## src/rtl/sevseg_frame_decoder.sv

```systemverilog
// rtl/sevseg_frame_decoder.sv - serial active-low 7-segment frame to packed BCD and binary
// Frames arrive MS digit first; a result is registered one cycle after the beat carrying seg_last.
module sevseg_frame_decoder #(
  parameter int DIGITS = 2,
  parameter int BW     = 7
) (
  input  logic                  clk,
  input  logic                  rst,
  input  logic [6:0]            seg_in,
  input  logic                  seg_valid,
  input  logic                  seg_last,
  output logic [BW-1:0]         bin_out,
  output logic [4*DIGITS-1:0]   bcd_out,
  output logic                  out_valid,
  output logic                  err
);

  localparam int BCDW = 4 * DIGITS;

  typedef enum logic {IDLE, ACC} state_t;

  state_t          state, state_nxt;
  logic [BW-1:0]   acc_bin, acc_bin_nxt;
  logic [BCDW-1:0] acc_bcd, acc_bcd_nxt;
  logic [2:0]      cnt, cnt_nxt;
  logic            ferr, ferr_nxt;
  logic [3:0]      dig;
  logic            illegal;
  logic            room;

  // Blank display reads as zero; anything unrecognised also contributes zero but flags the frame.
  always_comb begin
    dig     = 4'd0;
    illegal = 1'b0;
    case (seg_in)
      7'b1000000, 7'b1111111: dig = 4'd0;
      7'b1111001:             dig = 4'd1;
      7'b0100100:             dig = 4'd2;
      7'b0110000:             dig = 4'd3;
      7'b0011001:             dig = 4'd4;
      7'b0010010:             dig = 4'd5;
      7'b0000010:             dig = 4'd6;
      7'b1111000:             dig = 4'd7;
      7'b0000000:             dig = 4'd8;
      7'b0010000:             dig = 4'd9;
      default:                illegal = 1'b1;
    endcase
  end

  always_comb begin
    state_nxt   = state;
    acc_bin_nxt = acc_bin;
    acc_bcd_nxt = acc_bcd;
    cnt_nxt     = cnt;
    ferr_nxt    = ferr;
    room        = (cnt < 3'(DIGITS));
    if (seg_valid) begin
      if (room) begin
        acc_bin_nxt = acc_bin * BW'(10) + BW'(dig);
        acc_bcd_nxt = (acc_bcd << 4) | BCDW'(dig);
        cnt_nxt     = cnt + 3'd1;
      end else begin
        ferr_nxt = 1'b1;
      end
      if (illegal) ferr_nxt = 1'b1;
      state_nxt = seg_last ? IDLE : ACC;
    end
  end

  always_ff @(posedge clk or posedge rst) begin
    if (rst) state <= IDLE;
    else     state <= state_nxt;
  end

  // The completion beat folds into the outputs and restarts the accumulators in the same edge.
  always_ff @(posedge clk or posedge rst) begin
    if (rst) begin
      acc_bin <= '0;
      acc_bcd <= '0;
      cnt     <= '0;
      ferr    <= 1'b0;
    end else if (seg_valid && seg_last) begin
      acc_bin <= '0;
      acc_bcd <= '0;
      cnt     <= '0;
      ferr    <= 1'b0;
    end else if (seg_valid) begin
      acc_bin <= acc_bin_nxt;
      acc_bcd <= acc_bcd_nxt;
      cnt     <= cnt_nxt;
      ferr    <= ferr_nxt;
    end
  end

  always_ff @(posedge clk or posedge rst) begin
    if (rst) begin
      bin_out   <= '0;
      bcd_out   <= '0;
      err       <= 1'b0;
      out_valid <= 1'b0;
    end else begin
      out_valid <= seg_valid && seg_last;
      if (seg_valid && seg_last) begin
        bin_out <= acc_bin_nxt;
        bcd_out <= acc_bcd_nxt;
        err     <= ferr_nxt;
      end
    end
  end

endmodule

```

## config.mk

```make
export PLATFORM = asap7
export DESIGN_NAME = sevseg_frame_decoder
export DESIGN_NICKNAME = d
export VERILOG_FILES = /design/src/rtl/sevseg_frame_decoder.sv
export SDC_FILE = /design/constraint.sdc
export NUM_CORES = 1
export LEC_CHECK = 0
export ABC_AREA = 1
export BUFFER_PORTS_ARGS = -buffer_cell BUFx2_ASAP7_75t_R
export CAP_MARGIN = 20
export CELL_PAD_IN_SITES_DETAIL_PLACEMENT = 2
export CELL_PAD_IN_SITES_GLOBAL_PLACEMENT = 2
export CORE_ASPECT_RATIO = 1.4
export CORE_MARGIN = 1
export CORE_UTILIZATION = 39
export CORNER = TC
export CTS_CLUSTER_SIZE = 20
export DETAILED_ROUTE_END_ITERATION = 8
export GPL_TIMING_DRIVEN = 0
export PLACE_DENSITY = 0.81
export SLEW_MARGIN = 25
export SYNTH_ARGS = -nofsm -noshare
export SYNTH_HDL_FRONTEND = slang
export SYNTH_SLANG_ARGS = --single-unit
export TNS_END_PERCENT = 20
```

## constraint.sdc

```tcl
# times in ps, capacitances in fF
create_clock -name clk -period 436 [get_ports clk]
set_input_delay 109 -clock clk [delete_from_list [all_inputs] [get_ports clk]]
set_output_delay 109 -clock clk [all_outputs]
set_load 2 [all_outputs]
```

Word-level counts from Yosys, hierarchy flattened
Index checks and enable logic that the tools add are counted.
Cells by class
  add/sub/neg operators: 2
  $mul: 1
  order comparisons: 1
  equality and inequality tests: 10
  mux-type cells: 17
  bitwise gates (word level): 1
  reductions and logical operators: 6
Operators with widths (count)
  one-hot mux 4 bit (9 select lines): 1
  two-way mux 8 bit: 4
  == test 7 bit (second input constant): 4
  two-way mux 7 bit: 4
  == test 7 x 5 -> 1 bit (second input constant): 3
  == test 7 x 6 -> 1 bit (second input constant): 2
  OR reduction 11 bit: 1
  two-way mux 3 bit: 3
  OR 8 x 4 -> 8 bit: 1
  adder 7 x 4 -> 7 bit: 1
  == test 7 x 2 -> 1 bit (second input constant): 1
  logical NOT 7 bit: 1
  multiplier 7 x 3 -> 6 bit (second input constant): 1
  two-way mux 1 bit: 5
  nonzero test 2 bit: 2
  adder 3 x 1 -> 3 bit (second input constant): 1
  < comparator 3 x 2 -> 1 bit (second input constant): 1
  AND reduction 2 bit: 1
  logical AND 1 bit: 1
Storage, ports and cells
  register bits: 36
  logic and storage cells: 46

Depth between registers and ports, before layout
Gate-level depths: netlist of run 1.
  depth after elaboration: 7
  gate-level depth with buffers: 12

Worst setup path after synthesis of run 1
OpenSTA, ideal clock, no wires.
  path type: in2reg
  start point: input seg_in[4]
  end point: register bin_out[3]
  setup time: 19.2 ps
  data arrival time: 338.5 ps
  slack: 78.3 ps
  cell stages on the path: 10
  buffers on the path: 0
  path through: INVx1 -> NAND2x1 -> OAI22x1 -> OAI21x1 -> FAx1 -> OR3x1 -> AO21x1 -> OA21x2 -> NOR2x1 -> AO21x1
On the way
  longest elaborated chain between the ends: 5
  elaborated cells on any way between the ends: 13
  classes of those cells: 1 x add/sub; 8 x eq/ne; 3 x mux; 1 x reduce/logical
RTL lines
  start: declaration: line 9  | input logic [6:0] seg_in,
  == test 7 x 5 -> 1 bit, or another cell as far along: line 35  | case (seg_in)
  one-hot mux 4 bit (9 select lines) (*): line 35
  adder 7 x 4 -> 7 bit (*): line 59  | acc_bin_nxt = acc_bin * BW'(10) + BW'(dig);
  two-way mux 7 bit (*): line 58  | if (room) begin
  two-way mux 7 bit (*): line 57  | if (seg_valid) begin
  end signal: assignment: line 104  | bin_out <= acc_bin_nxt;
  end: declaration: line 12  | output logic [BW-1:0] bin_out,
Mark *: on every way between the ends. The rest lies on a longest branch, timed or not.
A chain may end at the register's enable or synchronous reset.

Worst setup path after layout of run 1
  start point: register acc_bin[1]
  end point: register bin_out[6]
On the way
  longest elaborated chain between the ends: 4
RTL lines
  start: declaration: line 23  | logic [BW-1:0] acc_bin, acc_bin_nxt;
  start signal: assignment: line 88  | acc_bin <= acc_bin_nxt;
  multiplier 7 x 3 -> 6 bit: line 59
  adder 7 x 4 -> 7 bit: line 59
  two-way mux 7 bit: line 58
  two-way mux 7 bit: line 57
Every way passes these cells.

==> key figures, run 1 <==
Clock tree
  – Clock Tree Buf Depth: 2
  – Clock insertion delay at the later pin of the skew report: 54 ps
  – Clock transition at the registers of the reported paths: roughly 35 ps
  – Num Clock Sinks: 36
  – Clock tree root driver cell: BUFx2_ASAP7_75t_R
  – Post-CTS Setup Inserts: 0
  – Post-cts sizing count: 0
  – Inserted Clock Buffers: 5
  – H-tree lvl count: 2
  – Hold buffer count at cts: 0
  – Clock tree from TritonCTS: done

Setup path
  – Category of the critical setup timing path: register to register
  – Critical path capture point type: register
  – Critical path's top delay family: adder cells
  – Endpoint of the lowest-slack register-to-register path: bin_out[6]
  – Worst path cell trace: INVx1 -> FAx1 -> NOR2x1 -> INVx1 -> OAI21x1 -> NAND2x1 -> AOI21x1 -> AOI21x1
  – Highest net fanout along the worst path: 4
  – CP bufs+invs: 2
  – Category of the worst setup path launch point: register
  – Register-to-register path setup slack: 59 ps
  – Critical path's largest stage delay: 105 ps
  – Worst R2R Path Depth: 8
  – Required @ worst endpoint: 470 ps
  – Arrival time of data at the critical path endpoint: 412 ps
  – Reg-to-reg critical path startpoint: acc_bin[1]
  – Crit path max-delay cell type: FAx1_ASAP7_75t_R
  – Beginning of the critical path: acc_bin[1]

GRT
  – Remaining global-route overflow: 0
  – GRT Total Usage: 0.0703
  – Vias in the first global route: 2314
  – Maximum number of pins on one net before global-route repair: 37
  – First-pass GRT wire length: 1.08 mm

Route
  – 1st-iter DRT viols: 9
  – # DRC: 0
  – Drt pass-1 iters: 2
  – Sum of M4 wire segment lengths after detailed routing: 20 µm
  – Routed length on M2: 211 µm
  – Detail Route Antenna Nets: 0
  – Routed length per placed instance: ~1.6 µm
  – Vias: between 2000 and 2500
  – Routed via count divided by cell count: 5.26
  – Detail Route M3 WL: 383 µm
  – Total Wirelength: between 600 and 700 µm

STA
  – RSZ-0062 raised after global routing: false
  – Count of endpoints failing hold in the final timing report: 0
  – Max Fclk: roughly 2700 MHz
  – Fin crit period: 377 ps
  – Count of endpoints failing setup in the final report: 0
  – Worst slew slack as a fraction of its limit: 0.528
  – Transition time at the pin with the least slew margin: about 150 ps
  – Setup skew after layout: about 5.7 ps
  – Post-Route Setup TNS: 0 ps
  – Max-slew violations: 0
  – Final worst path period share: 0.865

Synth
  – Top cell type's share of synthesized area: 0.424
  – Post-synth design cell area: 32.2 µm²
  – Main area contributors after synthesis: DFFASRHQNx1_ASAP7_75t_R 42%, NOR2x1_ASAP7_75t_R 14%, AO21x1_ASAP7_75t_R 6.3%
  – Netlist cell types: 28
  – Synthesized area divided by synthesized cell count: 0.132 µm²
  – Post-synthesis cell count: 244
  – Cell type with the highest aggregate area in the netlist: DFFASRHQNx1_ASAP7_75t_R
  – Register area share after synthesis: 0.424
  – Number of warnings reported in the yosys synthesis log: 1
  – Synthesized flop and latch total: 36

Floorplan
  – Die width: 9.68 µm
  – Area of the core: roughly 80 µm²
  – DIE AREA: about 120 µm²
  – Total I/O pin count: 28
  – Floorplan die height: around 13 µm
  – Initial core utilization: 0.401
  – Number of standard-cell rows in the floorplan: 39

Final layout
  – Share of cells above drive strength 1: 0.224
  – Most frequent cells in the layout: 51 x NOR2x1_ASAP7_75t_R, 39 x INVx1_ASAP7_75t_R, 38 x BUFx2_ASAP7_75t_R, 36 x DFFASRHQNx1_ASAP7_75t_R, 36 x TIEHIx1_ASAP7_75t_R
  – Antenna fix cells: 0
  – Nets@finish: 326
  – Final-layout fill cell count: between 500 and 600
  – Layout overhead on the synthesized area: 20.0%
  – Most common cell after layout, fill and taps aside: NOR2x1_ASAP7_75t_R

Placement
  – GPL Wtd Cong: 0.526
  – Detailed placer's ending HPWL: 513 µm
  – Count of buffers inserted at the top-level ports: 26

Pwr
  – Sum of internal, switching and leakage power: 345 µW
  – Leak pwr: 0.0241 µW
  – Max VDD drop: 1.85 mV
  – Power per standard cell area: 8950 nW/µm²

Worst hold path
  – Hold wc startpoint: cnt[2]
  – Worst Hold Depth: 1
  – WHS Endpoint: cnt[2]
  – Class of the tightest hold or removal check: register to register

Flow run
  – Number of max-capacitance violations reported: 0

Outcome
  – Outcome: finished, final reports clean
==> area by class of cell <==
class	count	area (µm²)	share of cell area
tie	36	1.57	0.0408
multi-input combinational	156	15.8	0.411
sequential	36	13.6	0.354
buffer	8	0.671	0.0174
tap	78	2.27	0.0589
inverter	43	1.97	0.0510
clock buffer	7	0.642	0.0166
timing repair buffer	26	1.90	0.0491
clock inverter	1	0.0729	0.00189
==> kinds of logic after synthesis <==
group | Yosys count | synth area share
xor gates and xnor gates | 4 | 0.0204
adders and majority gates | 3 | 0.0190
and+or+nand+nor | 96 | 0.283
buffers and inverters | 51 | 0.0816
DFF | 36 | 0.424
AOI/OAI and AO/OA | 53 | 0.170
other | 1 | 0.00136
==> power by group <==
group	internal (µW)	total, µW	switching [µW]
combinational	67.5	159	91.5
sequential	115	129	14.0
clock	24.4	57.7	33.3
==> flip-flops by register name, indices dropped and copies added, names as in the netlist <==
signal and cells:
acc_bcd 8, acc_bin 7, bcd_out 8, bin_out 7
cnt 3, err 1, ferr 1, out_valid 1
==> stage by stage <==
step	hold slack (ps)	setup WS [ps]	util	cell area [µm²]	cells
floorplan	60.1	78.3	-	33.7	279
global placement	64.2	30.7	0.472	37.9	383
detailed placement	64.2	25.9	0.472	37.9	383
CTS	63.0	53.2	0.481	38.6	391
global route	64.5	36.4	0.481	38.6	391
finish	62.9	58.7	0.481	38.6	391
==> cell usage after synthesis <==
cell type                instances
AND2x4_ASAP7_75t_R               1
AND5x1_ASAP7_75t_R               1
AND2x2_ASAP7_75t_R               9
NAND3x1_ASAP7_75t_R              4
BUFx2_ASAP7_75t_R                6
OAI21x1_ASAP7_75t_R             11
AOI21x1_ASAP7_75t_R             11
NOR2x2_ASAP7_75t_R               4
BUFx6f_ASAP7_75t_R               1
XOR2x1_ASAP7_75t_R               1
NAND2x1_ASAP7_75t_R             11
INVx1_ASAP7_75t_R               40
OA21x2_ASAP7_75t_R               6
NOR2x1_ASAP7_75t_R              51
AND4x1_ASAP7_75t_R               1
TIEHIx1_ASAP7_75t_R              1
DFFASRHQNx1_ASAP7_75t_R         36
AO21x1_ASAP7_75t_R              23
OR4x1_ASAP7_75t_R                1
INVx2_ASAP7_75t_R                1
NAND2x2_ASAP7_75t_R              1
OR3x1_ASAP7_75t_R                4
FAx1_ASAP7_75t_R                 3
BUFx3_ASAP7_75t_R                1
AND3x1_ASAP7_75t_R               8
XOR2x2_ASAP7_75t_R               3
OAI22x1_ASAP7_75t_R              2
INVx3_ASAP7_75t_R                2
==> worst max-delay path by stage <==
stage,endpoint,cells after the start
after floorplan,bin_out[3],10
after global placement,bin_out[3],12
after detailed placement,bin_out[3],12
after CTS,bin_out[6],8
after global routing,bin_out[6],8
final,bin_out[6],8
==> routing by layer <==
metal	vias up	track usage	share of wire
M1	849	-	-
M2	1142	0.130	0.33
M3	46	0.169	0.61
M4	18	0.0178	0.032
M5	0	0.0201	0.025
M6	0	0	0
M7	-	0	0
No activity file was read; power rests on OpenSTA's default activity.
==> run 2, diff against run 1 <==
ABC_AREA = not set   (was 1)
HOLD_SLACK_MARGIN = 5.0   (was not set)
PLACE_DENSITY = 0.79   (was 0.81)
==> key figures, run 2 <==
Route
  – 1st-iter DRT viols: 38
  – Detail Route Antenna Nets: 0
  – Routed via count divided by cell count: 5.90
  – Drt pass-1 iters: 4
  – Routed length per placed instance: roughly 1.8 µm
  – # DRC: 0
  – Vias: 2140
  – Total Wirelength: roughly 650 µm

Setup path
  – Critical path's largest stage delay: 44 ps
  – Arrival time of data at the critical path endpoint: 459 ps
  – Critical path capture point type: register
  – Highest net fanout along the worst path: 6
  – Critical path's top delay family: simple AND/OR/NAND/NOR gates
  – Register-to-register path setup slack: 97 ps
  – Crit path max-delay cell type: OR4x1_ASAP7_75t_R
  – Category of the worst setup path launch point: input port
  – Category of the critical setup timing path: input port to register
  – CP bufs+invs: 2
  – Required @ worst endpoint: 472 ps
  – Worst path cell trace: BUFx2 -> OR4x1 -> OR4x1 -> OA211x2 -> BUFx6f -> OR2x2 -> FAx1 -> XNOR2x2 -> XNOR2x2 -> OA21x2 -> AND3x1 -> AO21x1

Synth
  – Synthesized flop and latch total: 36
  – FFs w/ async S/R, synth: 1.00
  – Post-synthesis cell count: 221
  – Netlist cell types: 29
  – Register area share after synthesis: 0.437
  – Cell type with the highest aggregate area in the netlist: DFFASRHQNx1_ASAP7_75t_R
  – Number of warnings reported in the yosys synthesis log: 1
  – Most instantiated flip-flop cell in the synthesis netlist: DFFASRHQNx1_ASAP7_75t_R
  – Main area contributors after synthesis: DFFASRHQNx1_ASAP7_75t_R 44%, INVx1_ASAP7_75t_R 5.2%, NAND2x1_ASAP7_75t_R 4.5%
  – Most common cell in the netlist: INVx1_ASAP7_75t_R
  – Synthesized area divided by synthesized cell count: 0.141 µm²
  – Post-synth design cell area: 31.3 µm²
  – Top cell type's share of synthesized area: 0.437
  – Synth top cells by count: 37 x INVx1_ASAP7_75t_R, 36 x DFFASRHQNx1_ASAP7_75t_R, 16 x NAND2x1_ASAP7_75t_R, 13 x AO21x1_ASAP7_75t_R

Pwr
  – Power per standard cell area: 8850 nW/µm²
  – Leak pwr: 0.0241 µW
  – Sum of internal, switching and leakage power: 333 µW
  – Max VDD drop: 1.58 mV

STA
  – Final worst path period share: 0.969
  – Post-Route Setup TNS: 0 ps
  – Max-slew violations: 0
  – Max Fclk: 2370 MHz
  – Count of endpoints failing hold in the final timing report: 0
  – Transition time at the pin with the least slew margin: 163 ps
  – Setup skew after layout: between 4 and 5 ps
  – Count of endpoints failing setup in the final report: 0
  – Fin crit period: 422 ps
  – Worst slew slack as a fraction of its limit: 0.491
  – RSZ-0062 raised after global routing: false
  – Hold WS: 54.6 ps

Worst hold path
  – Class of the tightest hold or removal check: register to register

GRT
  – Vias in the first global route: about 2200
  – First-pass GRT wire length: approximately 1.1 mm
  – GRT Total Usage: 0.0698
  – Remaining global-route overflow: 0
  – Maximum number of pins on one net before global-route repair: 37

Floorplan
  – Floorplan die height: ~13 µm
  – Total I/O pin count: 28
  – Area of the core: 77.0 µm²
  – Number of standard-cell rows in the floorplan: 38
  – Initial core utilization: 0.406
  – Die width: 9.57 µm
  – DIE AREA: around 120 µm²

Flow run
  – Number of max-capacitance violations reported: 0

Clock tree
  – Hold buffer count at cts: 0
  – Post-cts sizing count: 0
  – Clock Tree Buf Depth: 2
  – Clock transition at the registers of the reported paths: 35 ps
  – Num Clock Sinks: 36
  – Inserted Clock Buffers: 5
  – Clock tree root driver cell: BUFx2_ASAP7_75t_R
  – H-tree lvl count: 2
  – Post-CTS Setup Inserts: 0
  – Clock insertion delay at the later pin of the skew report: 54 ps
  – Clock tree from TritonCTS: done

Placement
  – Detailed placer's ending HPWL: 504 µm
  – Count of buffers inserted at the top-level ports: 23
  – GPL Wtd Cong: 0.510
  – Placed cells: approximately 360

Outcome
  – Outcome: finished, final reports clean

Final layout
  – Antenna fix cells: 0
  – Final-layout fill cell count: 517
  – Layout overhead on the synthesized area: 20.4%
  – Share of cells above drive strength 1: 0.307
  – Most frequent cells in the layout: 40 x BUFx2_ASAP7_75t_R, 36 x INVx1_ASAP7_75t_R, 36 x DFFASRHQNx1_ASAP7_75t_R, 36 x TIEHIx1_ASAP7_75t_R, 16 x NAND2x1_ASAP7_75t_R
  – Most common cell after layout, fill and taps aside: BUFx2_ASAP7_75t_R
  – Largest registers ranked by flip-flop count: acc_bcd (8), bcd_out (8)
  – Filler-free cell count of the finished design: between 300 and 400
  – Nets@finish: 300
run 2: routing by layer:
layer	up-vias	track usage	wire, µm
M1	823	-	-
M6	0	0	0
M2	1220	0.136	225
M4	22	0.0215	45
M7	-	0	0
M3	75	0.158	359
M5	0	0.0209	16
run 2: worst register-to-register path: cells and delay by family (launching register included):
| family | cells | stage delay (ps) |
|---|---|---|
| and+or+nand+nor | 1 | 17 |
| buffers and inverters | 1 | 28 |
| xor gates and xnor gates | 1 | 26 |
| adders and majority gates | 2 | 116 |
| DFF | 1 | 88 |
| AOI/OAI and AO/OA | 2 | 44 |
run 2: through the flow:
step,util,cell area (µm²),setup slack (ps)
finish,0.489,37.6,13.6
global route,0.489,37.6,8.91
CTS,0.489,37.6,15.0
detailed placement,0.480,36.9,-43.8
global placement,0.479,36.9,-41.4
floorplan,-,33.0,-18.0
run 2: final timing paths:
| check | endpoint | depth (start not counted) | startpoint |
|---|---|---|---|
| worst max-delay path | acc_bin[3] | 12 | seg_in[5] |
| worst max register to register | acc_bin[6] | 7 | acc_bin[1] |
| worst min register to register | acc_bin[6] | 1 | acc_bin[6] |
| min in group asynchronous | out_valid | 2 | rst |
| worst min-delay path | acc_bin[6] | 1 | acc_bin[6] |
| max in group asynchronous | acc_bin[2] | 2 | rst |
run 2: cell type report:
class | instances | area [µm²] | share of cell area
timing repair buffer | 23 | 1.68 | 0.0446
tap | 76 | 2.22 | 0.0589
multi-input combinational | 132 | 14.6 | 0.389
inverter | 37 | 1.63 | 0.0434
sequential | 36 | 13.6 | 0.363
tie | 36 | 1.57 | 0.0418
buffer | 15 | 1.56 | 0.0415
clock inverter | 1 | 0.0875 | 0.00232
clock buffer | 7 | 0.612 | 0.0163
run 2: logic make-up after synthesis:
| group | count (synthesis) | synth area share |
|---|---|---|
| and+or+nand+nor | 66 | 0.195 |
| buffers and inverters | 52 | 0.0942 |
| DFF | 36 | 0.437 |
| xor gates and xnor gates | 10 | 0.0527 |
| adders and majority gates | 3 | 0.0196 |
| AOI/OAI and AO/OA | 53 | 0.200 |
| other | 1 | 0.00140 |
run 2: power breakdown:
group,leakage (µW),internal (µW),switching (µW)
Combinational,0.0174,69.4,75.2
Sequential,0.00589,110,21.1
Clock,0.000750,22.7,34.3
Total,0.0241,202,131
==> run 3, diff against run 2 <==
==> constraint.sdc (replaced) <==
# times in ps, capacitances in fF
create_clock -name clk -period 436 [get_ports clk]
set_input_delay 0 -clock clk [delete_from_list [all_inputs] [get_ports clk]]
set_output_delay 0 -clock clk [all_outputs]
set_load 2 [all_outputs]
==> key figures, run 3 (same netlist as run 2, synthesis figures left out) <==
Final layout
  – Layout overhead on the synthesized area: 22.2%
  – Share of cells above drive strength 1: 0.330
  – Largest registers ranked by flip-flop count: acc_bcd (8), bcd_out (8)
  – Final-layout fill cell count: around 540
  – Multi-input gate area: 14.6 µm²
  – Most frequent cells in the layout: 49 x BUFx2_ASAP7_75t_R, 36 x INVx1_ASAP7_75t_R, 36 x DFFASRHQNx1_ASAP7_75t_R, 36 x TIEHIx1_ASAP7_75t_R, 16 x NAND2x1_ASAP7_75t_R
  – Nets@finish: 310
  – Reg area: roughly 14 µm²
  – Final std cell area, no fill: 38.2 µm²
  – Antenna fix cells: 0
  – Most common cell after layout, fill and taps aside: BUFx2_ASAP7_75t_R

Clock tree
  – Clock Tree Buf Depth: 2
  – Inserted Clock Buffers: 5
  – H-tree lvl count: 2
  – Num Clock Sinks: 36
  – Clock insertion delay at the later pin of the skew report: around 54 ps
  – Clock tree from TritonCTS: done
  – Clock transition at the registers of the reported paths: 36 ps
  – Post-cts sizing count: 0
  – Clock tree root driver cell: BUFx2_ASAP7_75t_R

GRT
  – First-pass GRT wire length: 1.10 mm
  – Remaining global-route overflow: 0
  – Maximum number of pins on one net before global-route repair: 37
  – Vias in the first global route: 2224
  – GRT Total Usage: 0.0730

Pwr
  – Leak pwr: 0.0246 µW
  – Power per standard cell area: just under 9000 nW/µm²
  – Max VDD drop: 1.88 mV

Setup path
  – Reg-to-reg critical path startpoint: acc_bin[1]
  – Critical path's largest stage delay: 89 ps
  – Worst path cell trace: INVx1 -> FAx1 -> FAx1 -> NAND2x1 -> AO21x1 -> XNOR2x1 -> OAI22x1
  – Endpoint of the lowest-slack register-to-register path: acc_bin[6]
  – Critical path's top delay family: adder cells
  – Crit path max-delay cell type: DFFASRHQNx1_ASAP7_75t_R
  – Crit path top cell by count: FAx1_ASAP7_75t_R
  – Register-to-register path setup slack: 96 ps
  – Worst R2R Path Depth: 7
  – Category of the critical setup timing path: register to register
  – CP bufs+invs: 1
  – Critical path capture point type: register
  – Category of the worst setup path launch point: register
  – Highest net fanout along the worst path: 5
  – Arrival time of data at the critical path endpoint: 374 ps
  – Required @ worst endpoint: 469 ps

Outcome
  – Outcome: finished, final reports clean

Route
  – Uppermost signal routing layer after detailed routing: M5
  – Sum of M4 wire segment lengths after detailed routing: 33 µm
  – 1st-iter DRT viols: 20
  – Total Wirelength: ~700 µm
  – Routed length per placed instance: 1.83 µm
  – Detail Route Antenna Nets: 0
  – Detail Route M3 WL: 386 µm
  – Drt pass-1 iters: 4
  – # DRC: 0
  – Routed via count divided by cell count: 5.79
  – Vias: 2160
  – Routed length on M2: 243 µm

Placement
  – Cell area after placement: roughly 37 µm²
  – Count of buffers inserted at the top-level ports: 23
  – GPL Wtd Cong: 0.508
  – Detailed placer's ending HPWL: 522 µm

Worst hold path
  – Hold wc startpoint: seg_in[3]
  – Class of the tightest hold or removal check: input port to register
  – Worst Hold Depth: 5
  – WHS Endpoint: acc_bcd[1]

Floorplan
  – Die width: 9.57 µm
  – Total I/O pin count: 28
  – Area of the core: 77.0 µm²
  – Floorplan die height: 12.6 µm
  – Number of standard-cell rows in the floorplan: 38
  – DIE AREA: around 120 µm²
  – Initial core utilization: 0.406

STA
  – Transition time at the pin with the least slew margin: 159 ps
  – Max Fclk: 2940 MHz
  – Max-slew violations: 0
  – Count of endpoints failing hold in the final timing report: 0
  – Setup skew after layout: 5.34 ps
  – Post-Route Setup TNS: 0 ps
  – Final worst path period share: 0.780
  – Worst slew slack as a fraction of its limit: 0.503
  – RSZ-0062 raised after global routing: false
  – Fin crit period: about 340 ps
  – Count of endpoints failing setup in the final report: 0

Flow run
  – Number of max-capacitance violations reported: 0
-- run 3: area by class of cell --
cell class                      count  area share
Multi-Input combinational cell    132       0.383
Sequential cell                    36       0.357
Inverter                           37      0.0427
Tie cell                           36      0.0412
Tap cell                           76      0.0580
Timing Repair Buffer               33      0.0630
Clock inverter                      1     0.00191
Buffer                             15      0.0347
Clock buffer                        7      0.0187
-- run 3: worst max path at each step --
stage	startpoint	to	slack, ps	cells after the start
after floorplan	seg_in[0]	acc_bin[3]	81	12
after global placement	seg_in[0]	acc_bin[3]	61	12
after detailed placement	seg_in[0]	acc_bin[3]	60	12
after CTS	acc_bin[1]	acc_bin[6]	93	7
after global routing	acc_bin[1]	acc_bin[6]	80	7
final	acc_bin[1]	acc_bin[6]	96	7
-- run 3: worst min-delay path, delay by kind of cell --
family | cells | cell delay [ps]
AO/OA/AOI/OAI | 2 | 34
buffers and inverters | 2 | 33
AND/OR/NAND/NOR | 1 | 16
-- run 3: repair_timing --
action,in CTS,in global routing
setup buffers,0,0
hold endpoints to repair,43,0
setup endpoints to repair,0,0
hold buffers,10,0
-- run 3: routing by layer --
metal  vias up  global-route usage
M1         843                   -
M2        1233               0.139
M3          63               0.168
M4          21              0.0201
M5           0              0.0233
M6           0                   0
M7           -                   0
-- run 3: where the power goes --
group	total, µW	switching [µW]	leakage (µW)	internal, µW
sequential	131	21.1	0.00589	110
clock	61.4	33.5	0.000895	27.9
combinational	146	76.4	0.0178	70.0
total	339	131	0.0246	208
-- run 3: metrics by stage --
step | power [µW] | cells | hold WS (ps) | setup WS, ps | utilization
2_1_floorplan | 249 | 256 | 9.97 | 81.1 | -
3_3_place_gp | 277 | 355 | 26.4 | 60.8 | 0.476
3_5_place_dp | 280 | 355 | 26.5 | 59.7 | 0.477
4_1_cts | 342 | 373 | 7.90 | 93.4 | 0.496
5_1_grt | 352 | 373 | 7.94 | 79.8 | 0.496
6_report | 339 | 373 | 10.2 | 95.9 | 0.496
